==> src/rtl/arb_pkg.sv <==
// Shared constants and types for the eight-way round-robin arbiter.
// The optional hold limit is enabled by defining ARB_HOLD_LIMIT_EN.
package arb_pkg;

  localparam int ARB_N        = 8;
  localparam int ARB_IDX_W    = 3;
  localparam int ARB_MAX_HOLD = 16;

  typedef enum logic {
    ARB_IDLE = 1'b0,
    ARB_BUSY = 1'b1
  } arb_state_e;

endpackage

==> src/rtl/onehot_enc8.sv <==
// Combinational 8-to-3 one-hot-to-index encoder.
// Returns 3'd0 when the input is zero or has more than one bit set.
module onehot_enc8
  import arb_pkg::*;
(
  input  logic [ARB_N-1:0]     onehot,
  output logic [ARB_IDX_W-1:0] idx
);

  logic [ARB_IDX_W-1:0] idx_or;
  logic                 is_onehot;

  // NOTE: every always_comb output gets a default first so no path can infer a latch.
  always_comb begin
    idx_or = '0;
    for (int i = 0; i < ARB_N; i++) begin
      if (onehot[i]) idx_or = idx_or | ARB_IDX_W'(i);
    end
  end

  assign is_onehot = (onehot != '0) && ((onehot & (onehot - 1'b1)) == '0);
  assign idx       = is_onehot ? idx_or : '0;

endmodule

==> src/rtl/rr_arbiter8.sv <==
// Eight-way round-robin arbiter with registered one-hot grant and binary index.
// Define ARB_HOLD_LIMIT_EN to force a handover after MAX_HOLD cycles when others wait.
module rr_arbiter8
  import arb_pkg::*;
#(
  parameter int MAX_HOLD = ARB_MAX_HOLD
) (
  input  logic                 clk,
  input  logic                 rst_n,
  input  logic [ARB_N-1:0]     req,
  output logic [ARB_N-1:0]     gnt,
  output logic [ARB_IDX_W-1:0] gnt_idx,
  output logic                 gnt_valid
);

  if (MAX_HOLD < 2 || MAX_HOLD > 255) begin : g_bad_max_hold
    $error("rr_arbiter8: MAX_HOLD must be in 2..255");
  end

  arb_state_e           state;
  logic [ARB_IDX_W-1:0] owner;
  logic [ARB_IDX_W-1:0] ptr;

  logic [ARB_N-1:0]     cand;
  logic [ARB_N-1:0]     rot;
  logic [ARB_N-1:0]     first;
  logic [ARB_IDX_W-1:0] offset;
  logic [ARB_IDX_W-1:0] win;
  logic                 busy;
  logic                 owner_drop;
  logic                 expire;
  logic                 new_grant;

  assign busy = (state == ARB_BUSY);

  // While busy the owner is never a candidate, so a forced handover cannot re-pick it.
  assign cand       = busy ? (req & ~(ARB_N'(1) << owner)) : req;
  assign rot        = ARB_N'({cand, cand} >> ptr);
  assign first      = rot & (~rot + 1'b1);
  assign win        = ptr + offset;
  assign owner_drop = busy && !req[owner];

  onehot_enc8 u_enc (
    .onehot (first),
    .idx    (offset)
  );

`ifdef ARB_HOLD_LIMIT_EN
  localparam logic [7:0] HOLD_LAST = 8'(MAX_HOLD - 1);

  logic [7:0] hold_cnt;

  assign expire = busy && (hold_cnt == HOLD_LAST);

  always_ff @(posedge clk or negedge rst_n) begin
    if (!rst_n) begin
      hold_cnt <= '0;
    end else if (new_grant) begin
      hold_cnt <= '0;
    end else if (busy && hold_cnt != HOLD_LAST) begin
      hold_cnt <= hold_cnt + 8'd1;
    end
  end
`else
  assign expire = 1'b0;
`endif

  assign new_grant = (!busy || owner_drop || expire) && (cand != '0);

  // NOTE: sequential state uses non-blocking assignments so every register samples pre-edge values.
  always_ff @(posedge clk or negedge rst_n) begin
    if (!rst_n) begin
      state <= ARB_IDLE;
      owner <= '0;
      ptr   <= '0;
    end else if (new_grant) begin
      state <= ARB_BUSY;
      owner <= win;
      ptr   <= win + 1'b1;
    end else if (owner_drop) begin
      state <= ARB_IDLE;
    end
  end

  assign gnt       = busy ? (ARB_N'(1) << owner) : '0;
  assign gnt_idx   = busy ? owner : '0;
  assign gnt_valid = busy;

endmodule

==> config.mk <==
export PLATFORM = asap7
export DESIGN_NAME = rr_arbiter8
export DESIGN_NICKNAME = d
export VERILOG_FILES = /design/src/rtl/arb_pkg.sv /design/src/rtl/onehot_enc8.sv /design/src/rtl/rr_arbiter8.sv
export SDC_FILE = /design/constraint.sdc
export NUM_CORES = 1
export LEC_CHECK = 0
export BUFFER_PORTS_ARGS = -buffer_cell BUFx4_ASAP7_75t_R
export CORE_AREA = 1.5 1.5 8.1 8.3
export CORNER = BC
export CTS_CLUSTER_DIAMETER = 20
export DETAILED_ROUTE_END_ITERATION = 10
export DIE_AREA = 0 0 9.6 9.8
export GPL_TIMING_DRIVEN = 1
export PLACE_DENSITY = 0.75
export REMOVE_ABC_BUFFERS = 1
export SKIP_CTS_REPAIR_TIMING = 1
export SYNTH_ARGS = -nofsm -noshare
export SYNTH_HDL_FRONTEND = slang
export SYNTH_SLANG_ARGS = --single-unit
==> constraint.sdc <==
# times in ps, capacitances in fF
create_clock -name clk -period 350 [get_ports clk]
set_input_delay 52.5 -clock clk [delete_from_list [all_inputs] [get_ports clk]]
set_output_delay 52.5 -clock clk [all_outputs]
set_load 2 [all_outputs]
Yosys cells after proc, flatten, opt, wreduce, memory -nomap -nowiden
Index checks and enable logic that the tools add are counted.

Add/sub/neg operators: 4. Magnitude comparators: 1. Shift-type cells: 2. Multiplexer cells: 15. Bitwise operators: 5. Reduce and logical (&&, ||, !) cells: 10.

Operators by type and width (count): $and 8x8->8 (3); $mux 3 (6); $mux 8 (2); $not 8->8 (2); $reduce_bool 8->1 (2); $shr 16x3->8 (1); $add 8x1->8 const B (1); $logic_not 8->1 (1); $shl 1x3->8 const A (1); $sub 8x1->8 const B (1); $lt 3x4->1 const B (1); $mux 1 (4); $mux 2 (2); $add 3x1->3 const B (1); $add 3x3->3 (1); $bmux 1 s3 (1); $logic_and 1x1->1 (3); $logic_not 1->1 (2); $reduce_bool 2->1 (1); $logic_or 1x1->1 (1).

Bits in registers: 7. Bits of input ports: 10. Output and inout bits: 12.

Logic depth before layout (Yosys ltp)
Gate-level depths: netlist (run 1).

Depth in word-level cells: 18. Depth in mapped cells: 16. Depth with buffers taken out: 14.

Hierarchy
From an unflattened synthesis (run 1), not the netlist that was laid out.

Cells, all modules: 197. Area, all modules: 23.080 sq um.

Modules (own cells, without submodules): rr_arbiter8 (instances 1, cells an instance 172, area an instance 20.514 sq um); onehot_enc8 (instances 1, cells an instance 25, area an instance 2.566 sq um).

Least setup slack after synthesis (run 1)
OpenSTA, ideal clock, no wires.

Path type: register to register. Start point: register owner[1]. End point: register ptr[2]. Setup time: 5.9 ps. Arrival: 352.1 ps. Slack: -8.0 ps. Cell stages (with the launch flop): 15. Cell sequence: DFFASRHQNx1 -> BUFx6f -> OR4x2 -> NAND2x2 -> OAI22x1 -> OR3x2 -> AND4x1 -> OR2x2 -> OA21x2 -> OR2x2 -> FAx1 -> XNOR2x2 -> XNOR2x2 -> OR4x1 -> OA211x2.

Longest elaborated chain between the ends: 18.

RTL lines: from (decl) (RTL line rr_arbiter8.sv:21) `logic [ARB_IDX_W-1:0] owner;`; from (signal assigned) (RTL line rr_arbiter8.sv:78) `owner <= win;`; branches (longest 18 deep; another with $add 8x1->8); to (signal assigned) (RTL line rr_arbiter8.sv:79) `ptr <= win + 1'b1;`; to (decl) (RTL line rr_arbiter8.sv:22) `logic [ARB_IDX_W-1:0] ptr;`.

Parallel ways; which one is timed is not known. The select of a mux whose other input is x is not followed. A chain may end at the register's enable or synchronous reset.

Final worst setup path (run 1)
Start point: register owner[0]. End point: register ptr[2].

The elaborated chain is that of the path after synthesis.

==> results of run 1 <==
routing by layer:
layer	routed length [µm]	GRT usage	vias to the layer above
M3	292	0.152	129
M6	0	0	0
M1	-	-	775
M2	186	0.157	1061
M7	0	0	-
M4	58	0.0231	11
M5	9	0.0132	0
worst max-delay path: stages (launching register included):
cell,delay [ps]
DFFASRHQNx1,49
BUFx6f,20
AND2x4,18
AO21x2,21
OA211x2,27
OR4x1,30
AOI21x1,12
AOI211x1,13
OA21x2,20
OR2x2,19
FAx1,18
XNOR2x2,25
XNOR2x2,26
OR4x1,25
OA211x2,25
layout by cell type, fill, tap and decap left out, types with 3 or more instances in the layout:
cell type	count
AO31x2	4
NAND2x1	16
AND2x2	12
OR4x2	4
OR2x2	4
OA22x2	5
BUFx6f	9
OA211x2	8
OR3x1	6
AO21x1	15
AND4x1	4
OAI22x1	6
OA21x2	5
INVx1	15
TIEHIx1	7
NOR2x1	5
DFFASRHQNx1	7
BUFx3	28
OR3x2	3
AOI211x1	3
OAI21x1	5
BUFx4	21
AOI22x1	3
BUFx2	4
XNOR2x2	3
AOI21x1	6
OR4x1	4
AND3x1	8
sequential cells by signal, summed over array words and instances, names as in the netlist:
signal,cells
owner,3
ptr,3
gnt_valid,1
area by class of cell:
cell class | count | area, µm² | share of cell area
clock buffers | 4 | 0.292 | 0.0103
inverters | 20 | 1.05 | 0.0370
multi-input cells | 146 | 16.8 | 0.591
flip-flops and latches | 7 | 2.65 | 0.0935
well taps | 48 | 1.40 | 0.0493
tie cells | 7 | 0.306 | 0.0108
repair buffers | 58 | 5.90 | 0.208
synth_stat cells, types with 5 or more instances:
cell         count
OAI22x1          6
OAI21x1          5
AO21x1          15
DFFASRHQNx1      7
OR3x1            6
INVx1           15
AOI21x1          6
NAND2x1         16
NOR2x1           5
OA21x2           5
OR4x1            5
OA22x2           5
OA211x2          8
AND3x1           9
BUFx6f           6
AND2x2          12
power by group:
group | internal, mW | switching [mW]
Combinational | 0.492 | 0.459
Sequential | 0.0577 | 0.0129
Clock | 0.0150 | 0.0116
Total | 0.564 | 0.483
final timing paths:
path	cells after the start	slack, ps	start	to
worst max-delay path	14	-4	owner[0]$_DFFE_PN0P_	ptr[2]$_DFFE_PN0P_
worst max register to register	14	-4	owner[0]$_DFFE_PN0P_	ptr[2]$_DFFE_PN0P_
worst min register to register	3	71	owner[0]$_DFFE_PN0P_	owner[0]$_DFFE_PN0P_
max in group asynchronous	1	317	rst_n	owner[2]$_DFFE_PN0P_
worst min-delay path	1	22	rst_n	ptr[2]$_DFFE_PN0P_
min in group clk	3	71	owner[0]$_DFFE_PN0P_	owner[0]$_DFFE_PN0P_
cell families after synthesis:
| family | synth area share |
|---|---|
| adders and majority gates | 0.00919 |
| xor gates and xnor gates | 0.0374 |
| and+or+nand+nor | 0.308 |
| AOI/OAI and AO/OA | 0.399 |
| other | 0.00197 |
| DFF | 0.119 |
| buffers and inverters | 0.125 |
per-stage QoR:
stage                      util  cell area (µm²)
final                     0.665             28.4
after global routing      0.665             28.4
after CTS                 0.656             28.0
after detailed placement  0.649             27.7
after global placement    0.649             27.7
after floorplan               -             20.8
==> metrics.md, run 1 <==
| Metric | Value |
|---|---|
| Outcome | `complete, but fails checks` |
| Violated checks | `negative setup slack` |
| Routed len/inst | `~1.9 µm` |
| Nature of the critical path endpoint | `register` |
| Post-Synthesis Cell Area | `22.2 µm²` |
| Cts bufs inserted | `3` |
| Detailed Routing Iterations Pass 1 | `3` |
| First-pass GRT wire length | `883 µm` |
| Measured slew at the worst slew-check pin | `roughly 53 ps` |
| Max Clock Freq | `~2.8 GHz` |
| Clock-pin slew on the worst setup and hold paths | `around 11 ps` |
| N_diodes | `0` |
| Crit share post-route | `1.01` |
| Vias/cell | `around 7` |
| Die H | `between 9 and 10 µm` |
| Largest net degree at the start of global routing | `13` |
| Mapped Avg Cell Area | `0.119 µm²` |
| Drt total wl | `between 500 and 600 µm` |
| Root buffer cell | `BUFx2` |
| RSZ-0062 raised after global routing | `true` |
| Crit path kind | `register to register` |
| Synth Flop Type | `DFFASRHQNx1` |
| Overall global routing resource usage | `0.0719` |
| Syn. warnings | `1` |
| Layout cell share with drive strength beyond 1 | `0.525` |
| Remaining routing DRC violations | `0` |
| # setup viols final | `1` |
| H-tree levels | `1` |
| Pleak | `18.6 nW` |
| Top post-synthesis cells by area | `DFFASRHQNx1 (12%), NAND2x1 (6.3%), AO21x1 (5.9%)` |
| Total Power | `1.05 mW` |
| Crit path max fanout | `7` |
| Area growth from synthesis to layout | `27.8%` |
| Register area share after synthesis | `0.119` |
| Row count | `24` |
| Cell taking the most area after synthesis | `DFFASRHQNx1` |
| Power per cell area | `about 37000 nW/µm²` |
| Final instance count without filler cells | `a little under 300` |
| DIE AREA | `between 90 and 100 µm²` |
| CP arrival | `378 ps` |
| Setup TNS | `-4.15 ps` |
| Final hold slack | `approximately 22 ps` |
| Die W | `around 9.6 µm` |
| Synth top area share | `0.119` |
| Yosys cell types | `46` |
| Initial core utilization | `0.520` |
| Worst Setup Start Kind | `register` |
| Slew margin rel. | `0.833` |
| Cell count after synthesis | `187` |
| Max_cap viols | `0` |
| Setup WS post-layout | `-4.15 ps` |
| Post-Place Worst Slack | `-8.36 ps` |
| Violation count after the first detailed-route iteration | `48` |
| Asr flop ratio synth | `1.00` |
| Fill count | `about 230` |
| FF+latch count, synth | `7` |
| Final nets | `between 200 and 300` |
| Vias in the first global route | `between 1500 and 2000` |
| Routed Antenna Nets | `0` |
| Cells after DPL | `about 280` |
| Final Skew | `1.24 ps` |
| Clk buf depth | `2` |
| Core ar. | `roughly 43 µm²` |
| Min Clock Period, post-route | `about 350 ps` |
| Clock insertion delay at the later pin of the skew report | `about 28 ps` |
| CTS tree | `done` |
| Clock sinks | `7` |
| Final hold violations | `0` |
| Max Slew Vio Count | `0` |
| GPL Wtd Cong | `around 0.55` |
| Hold Path Class | `input port to async pin` |
| Grt total ovfl | `0` |
| Boundary Pins | `22` |
| Port bufs | `21` |
| DR vias | `between 1500 and 2000` |
| Hpwl dp | `462 µm` |
| Maximum VDD drop | `between 6000 and 7000 µV` |
| Critical path required time | `373 ps` |
(Power assumes the default switching activity.)
==> inputs of run 2 (changes only) <==
--- a/config.mk
+++ b/config.mk
@@ -5,14 +5,16 @@
 export SDC_FILE = /design/constraint.sdc
 export NUM_CORES = 1
 export LEC_CHECK = 0
+export ABC_AREA = 1
 export BUFFER_PORTS_ARGS = -buffer_cell BUFx4_ASAP7_75t_R
-export CORE_AREA = 1.5 1.5 8.1 8.3
+export CORE_AREA = 1.5 1.5 9.2 9.4
 export CORNER = BC
+export CTS_BUF_LIST = BUFx16f_ASAP7_75t_R
 export CTS_CLUSTER_DIAMETER = 20
 export DETAILED_ROUTE_END_ITERATION = 10
-export DIE_AREA = 0 0 9.6 9.8
+export DIE_AREA = 0 0 10.7 10.9
 export GPL_TIMING_DRIVEN = 1
-export PLACE_DENSITY = 0.75
+export PLACE_DENSITY = 0.72
 export REMOVE_ABC_BUFFERS = 1
 export SKIP_CTS_REPAIR_TIMING = 1
 export SYNTH_ARGS = -nofsm -noshare
==> constraint.sdc (replaced) <==
# times in ps, capacitances in fF
create_clock -name clk -period 360 [get_ports clk]
set_input_delay 54 -clock clk [delete_from_list [all_inputs] [get_ports clk]]
set_output_delay 54 -clock clk [all_outputs]
set_load 2 [all_outputs]
==> metrics.md, run 2 <==
| Metric | Value |
|---|---|
| Vias in the first global route | `2150 (was 1855)` |
| Max Clock Freq | `2.82 GHz (about the same)` |
| Most frequent cells in the layout | `NAND2x1 (52), OAI21x1 (51), AOI21x1 (50), NOR2x1 (25) (was BUFx3 (28), BUFx4 (21), NAND2x1 (16), INVx1 (15), AO21x1 (15))` |
| Core ar. | `58.0 µm² (was 42.7 µm²)` |
| Critical path required time | `372 ps (was 373 ps)` |
| H-tree levels | `1 (unchanged)` |
| Layout cell share with drive strength beyond 1 | `0.263 (was 0.525)` |
| Clock insertion delay at the later pin of the skew report | `27 ps (was 28 ps)` |
| RSZ-0062 raised after global routing | `true (unchanged)` |
| Port bufs | `21 (unchanged)` |
| Routed len/inst | `1.64 µm (was 1.88 µm)` |
| Detailed Routing Iterations Pass 1 | `2 (was 3)` |
| Slew margin rel. | `0.776 (was 0.833)` |
| Area growth from synthesis to layout | `15.0% (was 27.8%)` |
| Measured slew at the worst slew-check pin | `71.7 ps (was 53.4 ps)` |
| Violation count after the first detailed-route iteration | `36 (was 48)` |
| Drt total wl | `592 µm (was 546 µm)` |
| # setup viols final | `0 (was 1)` |
| Worst Setup Start Kind | `register (unchanged)` |
| Overall global routing resource usage | `0.0624 (was 0.0719)` |
| Vias/cell | `6.47 (was 6.81)` |
| Top post-synthesis cells by area | `OAI21x1 (19%), AOI21x1 (19%), NAND2x1 (15%) (was DFFASRHQNx1 (12%), NAND2x1 (6.3%), AO21x1 (5.9%))` |
| N_diodes | `0 (unchanged)` |
| Root buffer cell | `BUFx16f (was BUFx2)` |
| Die W | `10.7 µm (was 9.60 µm)` |
| Hpwl dp | `506 µm (was 462 µm)` |
| First-pass GRT wire length | `985 µm (was 883 µm)` |
| Clock-pin slew on the worst setup and hold paths | `6 ps (was 11 ps)` |
| Max_cap viols | `0 (unchanged)` |
| Multi-input logic area | `24.5 µm² (was 16.8 µm²)` |
| Nature of the critical path endpoint | `register (unchanged)` |
| Final nets | `316 (was 254)` |
| Remaining routing DRC violations | `0 (unchanged)` |
| Outcome | `complete, no violations (was complete, but fails checks)` |
| Slowest-stage cell, CP | `DFFASRHQNx1 (unchanged)` |
| Largest net degree at the start of global routing | `21 (was 13)` |
| Crit path kind | `register to register (unchanged)` |
| Grt total ovfl | `0 (unchanged)` |
| Crit share post-route | `0.987 (was 1.01)` |
| Clock sinks | `7 (unchanged)` |
| Clk buf depth | `2 (unchanged)` |
| Row count | `28 (was 24)` |
| Syn. warnings | `1 (unchanged)` |
| Fill count | `328 (was 233)` |
| Final hold violations | `0 (unchanged)` |
| Final Skew | `1.03 ps (was 1.24 ps)` |
| Crit-path max cell delay | `52 ps (was 49 ps)` |
| Cell taking the most area after synthesis | `OAI21x1 (was DFFASRHQNx1)` |
| FF+latch count, synth | `7 (unchanged)` |
| Mapped Avg Cell Area | `0.119 µm² (about the same)` |
| Hold Path Class | `input port to async pin (unchanged)` |
| Post-Synthesis Cell Area | `31.0 µm² (was 22.2 µm²)` |
| Initial core utilization | `0.535 (was 0.520)` |
| Yosys cell types | `28 (was 46)` |
| GPL Wtd Cong | `0.551 (unchanged)` |
| Register area | `2.65 µm² (unchanged)` |
| Setup TNS | `0 ps (was -4.15 ps)` |
| Boundary Pins | `22 (unchanged)` |
| Synth Flop Type | `DFFASRHQNx1 (unchanged)` |
| Commonest cells post-synth | `NAND2x1 (53), OAI21x1 (51), AOI21x1 (50), NOR2x1 (27), INVx1 (13) (was NAND2x1 (16), AO21x1 (15), INVx1 (15), AND2x2 (12), AND3x1 (9))` |
| CP dominant cell by count | `AOI21x1` |
| Top-count cell post-synth | `NAND2x1 (unchanged)` |
| Max Slew Vio Count | `0 (unchanged)` |
| Register area share after synthesis | `0.0855 (was 0.119)` |
| Synth top area share | `0.192 (was 0.119)` |
| Most common cell after layout, fill and taps aside | `NAND2x1 (was BUFx3)` |
| DIE AREA | `117 µm² (was 94.1 µm²)` |
| CTS tree | `done (unchanged)` |
| Min Clock Period, post-route | `355 ps (was 354 ps)` |
| Die H | `10.9 µm (was 9.80 µm)` |
| CP cell instances | `INVx2 -> NOR2x2 -> AOI21x1 -> NAND2x1 -> AOI21x1 -> OAI21x1 -> NAND2x1 -> NOR2x2 -> NAND2x2 -> NOR2x1 -> NOR2x1 -> AOI21x1 -> INVx1 -> FAx1 -> INVx1 -> NOR2x1 -> AOI21x1 -> AOI21x1 -> NOR2x1 (was BUFx6f -> AND2x4 -> AO21x2 -> OA211x2 -> OR4x1 -> AOI21x1 -> AOI211x1 -> OA21x2 -> OR2x2 -> FAx1 -> XNOR2x2 -> XNOR2x2 -> OR4x1 -> OA211x2)` |
| Cell count after synthesis | `260 (was 187)` |
| Crit path max fanout | `4 (was 7)` |
| Cts bufs inserted | `3 (unchanged)` |
| Routed Antenna Nets | `0 (unchanged)` |
| Asr flop ratio synth | `1.00 (unchanged)` |
| DR vias | `2330 (was 1976)` |
| Final hold slack | `27.6 ps (was 21.7 ps)` |
| CP arrival | `367 ps (was 378 ps)` |
-- run 2: cell count changes after synthesis, moves of 8 or more --
cell / delta
AOI21x1: +44
NAND2x2: +8
OA211x2: -8
OAI21x1: +46
AND2x2: -11
NOR2x1: +22
AND3x1: -9
AO21x1: -10
NAND2x1: +37
-- run 2: critical path, delay by kind of cell (launching register included) --
| family | cells | cell delay, ps |
|---|---|---|
| simple gates | 9 | 127 |
| flops | 1 | 52 |
| buf+inv | 3 | 46 |
| compound gates | 6 | 73 |
| fa+ha+maj | 1 | 39 |
-- run 2: cell type report --
| class | instances | share of cell area |
|---|---|---|
| multi-input combinational | 220 | 0.685 |
| timing repair buffer | 46 | 0.126 |
| sequential | 7 | 0.0743 |
| tap | 56 | 0.0458 |
| inverter | 20 | 0.0319 |
| clock buffer | 3 | 0.0270 |
| tie | 7 | 0.00858 |
| clock inverter | 1 | 0.00123 |
-- run 2: layer usage --
metal  track usage  vias to the layer above  wire (µm)
M7               0                        -          0
M6               0                        0          0
M5          0.0105                        0          8
M4         0.00423                        8         49
M3           0.131                      120        306
M2           0.152                     1256        228
M1               -                      946          -
-- run 2: final timing paths --
| kind | from | end | depth (start not counted) | slack [ps] |
|---|---|---|---|---|
| worst min-delay path | rst_n | ptr[2]$_DFFE_PN0P_ | 1 | 28 |
| min in group clk | ptr[0]$_DFFE_PN0P_ | ptr[0]$_DFFE_PN0P_ | 2 | 68 |
| max in group asynchronous | rst_n | owner[0]$_DFFE_PN0P_ | 1 | 323 |
| worst max register to register | owner[2]$_DFFE_PN0P_ | ptr[1]$_DFFE_PN0P_ | 19 | 5 |
| worst max-delay path | owner[2]$_DFFE_PN0P_ | ptr[1]$_DFFE_PN0P_ | 19 | 5 |
| worst min register to register | ptr[0]$_DFFE_PN0P_ | ptr[0]$_DFFE_PN0P_ | 2 | 68 |
-- run 2: logic make-up (layout without fill, tap and decap cells) --
group	count (synthesis)	after routing	synth area share
other cells	1	7	0.00141
compound gates	110	110	0.411
buf+inv	32	70	0.131
flops	7	7	0.0855
simple gates	107	107	0.354
fa+ha+maj	1	1	0.00658
xor+xnor	2	2	0.0108
-- run 2: stage by stage --
stage | setup WS (ps) | cells | area, µm² | utilization
after floorplan | -76.2 | 254 | 28.4 | -
after global routing | -7.89 | 360 | 35.7 | 0.616
after global placement | 5.35 | 345 | 33.5 | 0.578
after detailed placement | 2.85 | 345 | 33.5 | 0.578
after CTS | 2.34 | 349 | 34.5 | 0.595
final | 4.80 | 360 | 35.7 | 0.616
Power of run 2 is left out: the tool's default activity adds up to more than one toggle a clock period on the data nets, which glitch-free logic cannot reach.
==> inputs of run 3 (changes only) <==
--- a/config.mk
+++ b/config.mk
@@ -6,15 +6,15 @@
 export NUM_CORES = 1
 export LEC_CHECK = 0
 export ABC_AREA = 1
-export BUFFER_PORTS_ARGS = -buffer_cell BUFx4_ASAP7_75t_R
 export CORE_AREA = 1.5 1.5 9.2 9.4
 export CORNER = BC
 export CTS_BUF_LIST = BUFx16f_ASAP7_75t_R
 export CTS_CLUSTER_DIAMETER = 20
 export DETAILED_ROUTE_END_ITERATION = 10
 export DIE_AREA = 0 0 10.7 10.9
+export DONT_BUFFER_PORTS = 1
 export GPL_TIMING_DRIVEN = 1
-export PLACE_DENSITY = 0.72
+export PLACE_DENSITY = 0.69
 export REMOVE_ABC_BUFFERS = 1
 export SKIP_CTS_REPAIR_TIMING = 1
 export SYNTH_ARGS = -nofsm -noshare
==> metrics.md, run 3 (synthesis results as in run 2) <==
| Metric | Value |
|---|---|
| Outcome | `complete, no violations (unchanged)` |
| Post-route cell area | `34.1 µm² (was 35.7 µm²)` |
| DIE AREA | `117 µm² (unchanged)` |
| Grt total ovfl | `0 (unchanged)` |
| Post-DP Area | `31.7 µm² (was 33.5 µm²)` |
| Vias/cell | `6.62 (was 6.47)` |
| Routed Antenna Nets | `0 (unchanged)` |
| Final hold violations | `0 (unchanged)` |
| H-tree levels | `1 (unchanged)` |
| Largest net degree at the start of global routing | `21 (unchanged)` |
| Crit share post-route | `0.968 (was 0.987)` |
| Worst Setup Start Kind | `register (unchanged)` |
| Hpwl dp | `524 µm (was 506 µm)` |
| CTS tree | `done (unchanged)` |
| Max Clock Freq | `2.87 GHz (was 2.82 GHz)` |
| Most common cell after layout, fill and taps aside | `OAI21x1 (was NAND2x1)` |
| Cts bufs inserted | `3 (unchanged)` |
| Worst setup path end | `ptr[1]$_DFFE_PN0P_ (unchanged)` |
| N_diodes | `0 (unchanged)` |
| Boundary Pins | `22 (unchanged)` |
| CP arrival | `361 ps (was 367 ps)` |
| Die W | `10.7 µm (unchanged)` |
| CP cell instances | `BUFx6f -> INVx3 -> NOR2x1 -> AOI21x1 -> NAND2x1 -> AOI21x1 -> OAI21x1 -> NAND2x1 -> NOR2x2 -> NAND2x2 -> NOR2x1 -> NOR2x1 -> AOI21x1 -> INVx1 -> FAx1 -> INVx1 -> NOR2x1 -> AOI21x1 -> AOI21x1 -> NOR2x1 (was INVx2 -> NOR2x2 -> AOI21x1 -> NAND2x1 -> AOI21x1 -> OAI21x1 -> NAND2x1 -> NOR2x2 -> NAND2x2 -> NOR2x1 -> NOR2x1 -> AOI21x1 -> INVx1 -> FAx1 -> INVx1 -> NOR2x1 -> AOI21x1 -> AOI21x1 -> NOR2x1)` |
| Port bufs | `0 (was 21)` |
| Worst R2R Setup Slack | `11 ps (was 5 ps)` |
| Hold Path Class | `input port to async pin (unchanged)` |
| Measured slew at the worst slew-check pin | `71.7 ps (about the same)` |
| Final instance count without filler cells | `344 (was 360)` |
| Die H | `10.9 µm (unchanged)` |
| R2R Path Start | `owner[1]$_DFFE_PN0P_ (was owner[2]$_DFFE_PN0P_)` |
| Critical path required time | `373 ps (was 372 ps)` |
| Detailed Routing Iterations Pass 1 | `2 (unchanged)` |
| First-pass GRT wire length | `1.01 mm (was 985 µm)` |
| Initial core utilization | `0.535 (unchanged)` |
| Row count | `28 (unchanged)` |
| Slowest-stage cell, CP | `DFFASRHQNx1 (unchanged)` |
| Crit path kind | `register to register (unchanged)` |
| Crit-path max cell delay | `40 ps (was 52 ps)` |
| Crit path max fanout | `7 (was 4)` |
| GPL Wtd Cong | `0.562 (was 0.551)` |
| Violation count after the first detailed-route iteration | `30 (was 36)` |
| Min Clock Period, post-route | `349 ps (was 355 ps)` |
| Post-Place Worst Slack | `5.86 ps (was 2.85 ps)` |
| Clock-pin slew on the worst setup and hold paths | `6 ps (about the same)` |
| DR vias | `2276 (was 2330)` |
| Max Slew Vio Count | `0 (unchanged)` |
| Cells on worst reg2reg path | `20 (was 19)` |
| Cells after DPL | `328 (was 345)` |
| Most frequent cells in the layout | `OAI21x1 (51), NAND2x1 (50), AOI21x1 (50), NOR2x1 (26), BUFx3 (26) (was NAND2x1 (52), OAI21x1 (51), AOI21x1 (50), NOR2x1 (25))` |
| Clock sinks | `7 (unchanged)` |
| Overall global routing resource usage | `0.0648 (was 0.0624)` |
| Nature of the critical path endpoint | `register (unchanged)` |
| Final hold slack | `9.59 ps (was 27.6 ps)` |
| Final Skew | `0.756 ps (was 1.03 ps)` |
| Vias in the first global route | `2114 (was 2150)` |
| Layout cell share with drive strength beyond 1 | `0.229 (was 0.263)` |
| Worst reg2reg path endpoint | `ptr[1]$_DFFE_PN0P_ (unchanged)` |
| Routed len/inst | `1.75 µm (was 1.64 µm)` |
| Root buffer cell | `BUFx16f (unchanged)` |
| Slew margin rel. | `0.776 (about the same)` |
| Clk buf depth | `2 (unchanged)` |
| Worst Setup SP | `owner[1]$_DFFE_PN0P_ (was owner[2]$_DFFE_PN0P_)` |
| Remaining routing DRC violations | `0 (unchanged)` |
| # setup viols final | `0 (unchanged)` |
| Core ar. | `58.0 µm² (unchanged)` |
| Clock insertion delay at the later pin of the skew report | `26 ps (was 27 ps)` |
| Setup WS post-layout | `11.4 ps (was 4.80 ps)` |
| Area growth from synthesis to layout | `9.96% (was 15.0%)` |
| Drt total wl | `603 µm (was 592 µm)` |
| Max_cap viols | `0 (unchanged)` |
| Final nets | `300 (was 316)` |
## run 3: changes by cell type in the layout (fill, tap and decap cells not counted)
cell	change
NAND2x1	-2
BUFx4	-21
INVx1	-1
NOR2x2	-1
BUFx3	+5
NOR2x1	+1
BUFx6f	+2
BUFx4f	-2
NAND2x2	+2
INVx2	+1
## run 3: worst min-delay path by stage
stage | slack (ps) | depth (start not counted) | to
floorplan | 37 | 0 | gnt_valid$_DFFE_PN0P_
global placement | 37 | 0 | ptr[0]$_DFFE_PN0P_
detailed placement | 37 | 0 | ptr[0]$_DFFE_PN0P_
CTS | 10 | 0 | ptr[2]$_DFFE_PN0P_
global route | 9 | 0 | gnt_valid$_DFFE_PN0P_
finish | 10 | 0 | ptr[2]$_DFFE_PN0P_
## run 3: metal layers
metal,GRT usage,share of wire,wire (µm),vias to the layer above
M7,0,0,0,-
M6,0,0,0,0
M1,-,-,-,914
M5,0.0115,0.018,11,0
M4,0.0116,0.066,40,11
M2,0.151,0.39,236,1260
M3,0.136,0.52,315,91
## run 3: worst max-delay path: cells and delay by family, from the launching register on
| family | cells | cell delay (ps) |
|---|---|---|
| and+or+nand+nor | 9 | 120 |
| AOI/OAI and AO/OA | 6 | 77 |
| buffers and inverters | 4 | 54 |
| DFF | 1 | 40 |
| adders and majority gates | 1 | 39 |
## run 3: area by class of cell
type,count,area [µm²]
Multi-Input combinational cell,220,24.5
Timing Repair Buffer,30,2.86
Fill cell,325,23.9
Tie cell,7,0.306
Tap cell,56,1.63
Clock inverter,1,0.0437
Inverter,20,1.15
Clock buffer,3,0.962
Sequential cell,7,2.65
## run 3: per-stage QoR
| stage | setup TNS, ps | util |
|---|---|---|
| floorplan | -266 | - |
| global placement | 0 | 0.547 |
| detailed placement | 0 | 0.547 |
| CTS | 0 | 0.564 |
| global route | -0.532 | 0.589 |
| finish | 0 | 0.589 |
Power of run 3 is left out for the same reason.
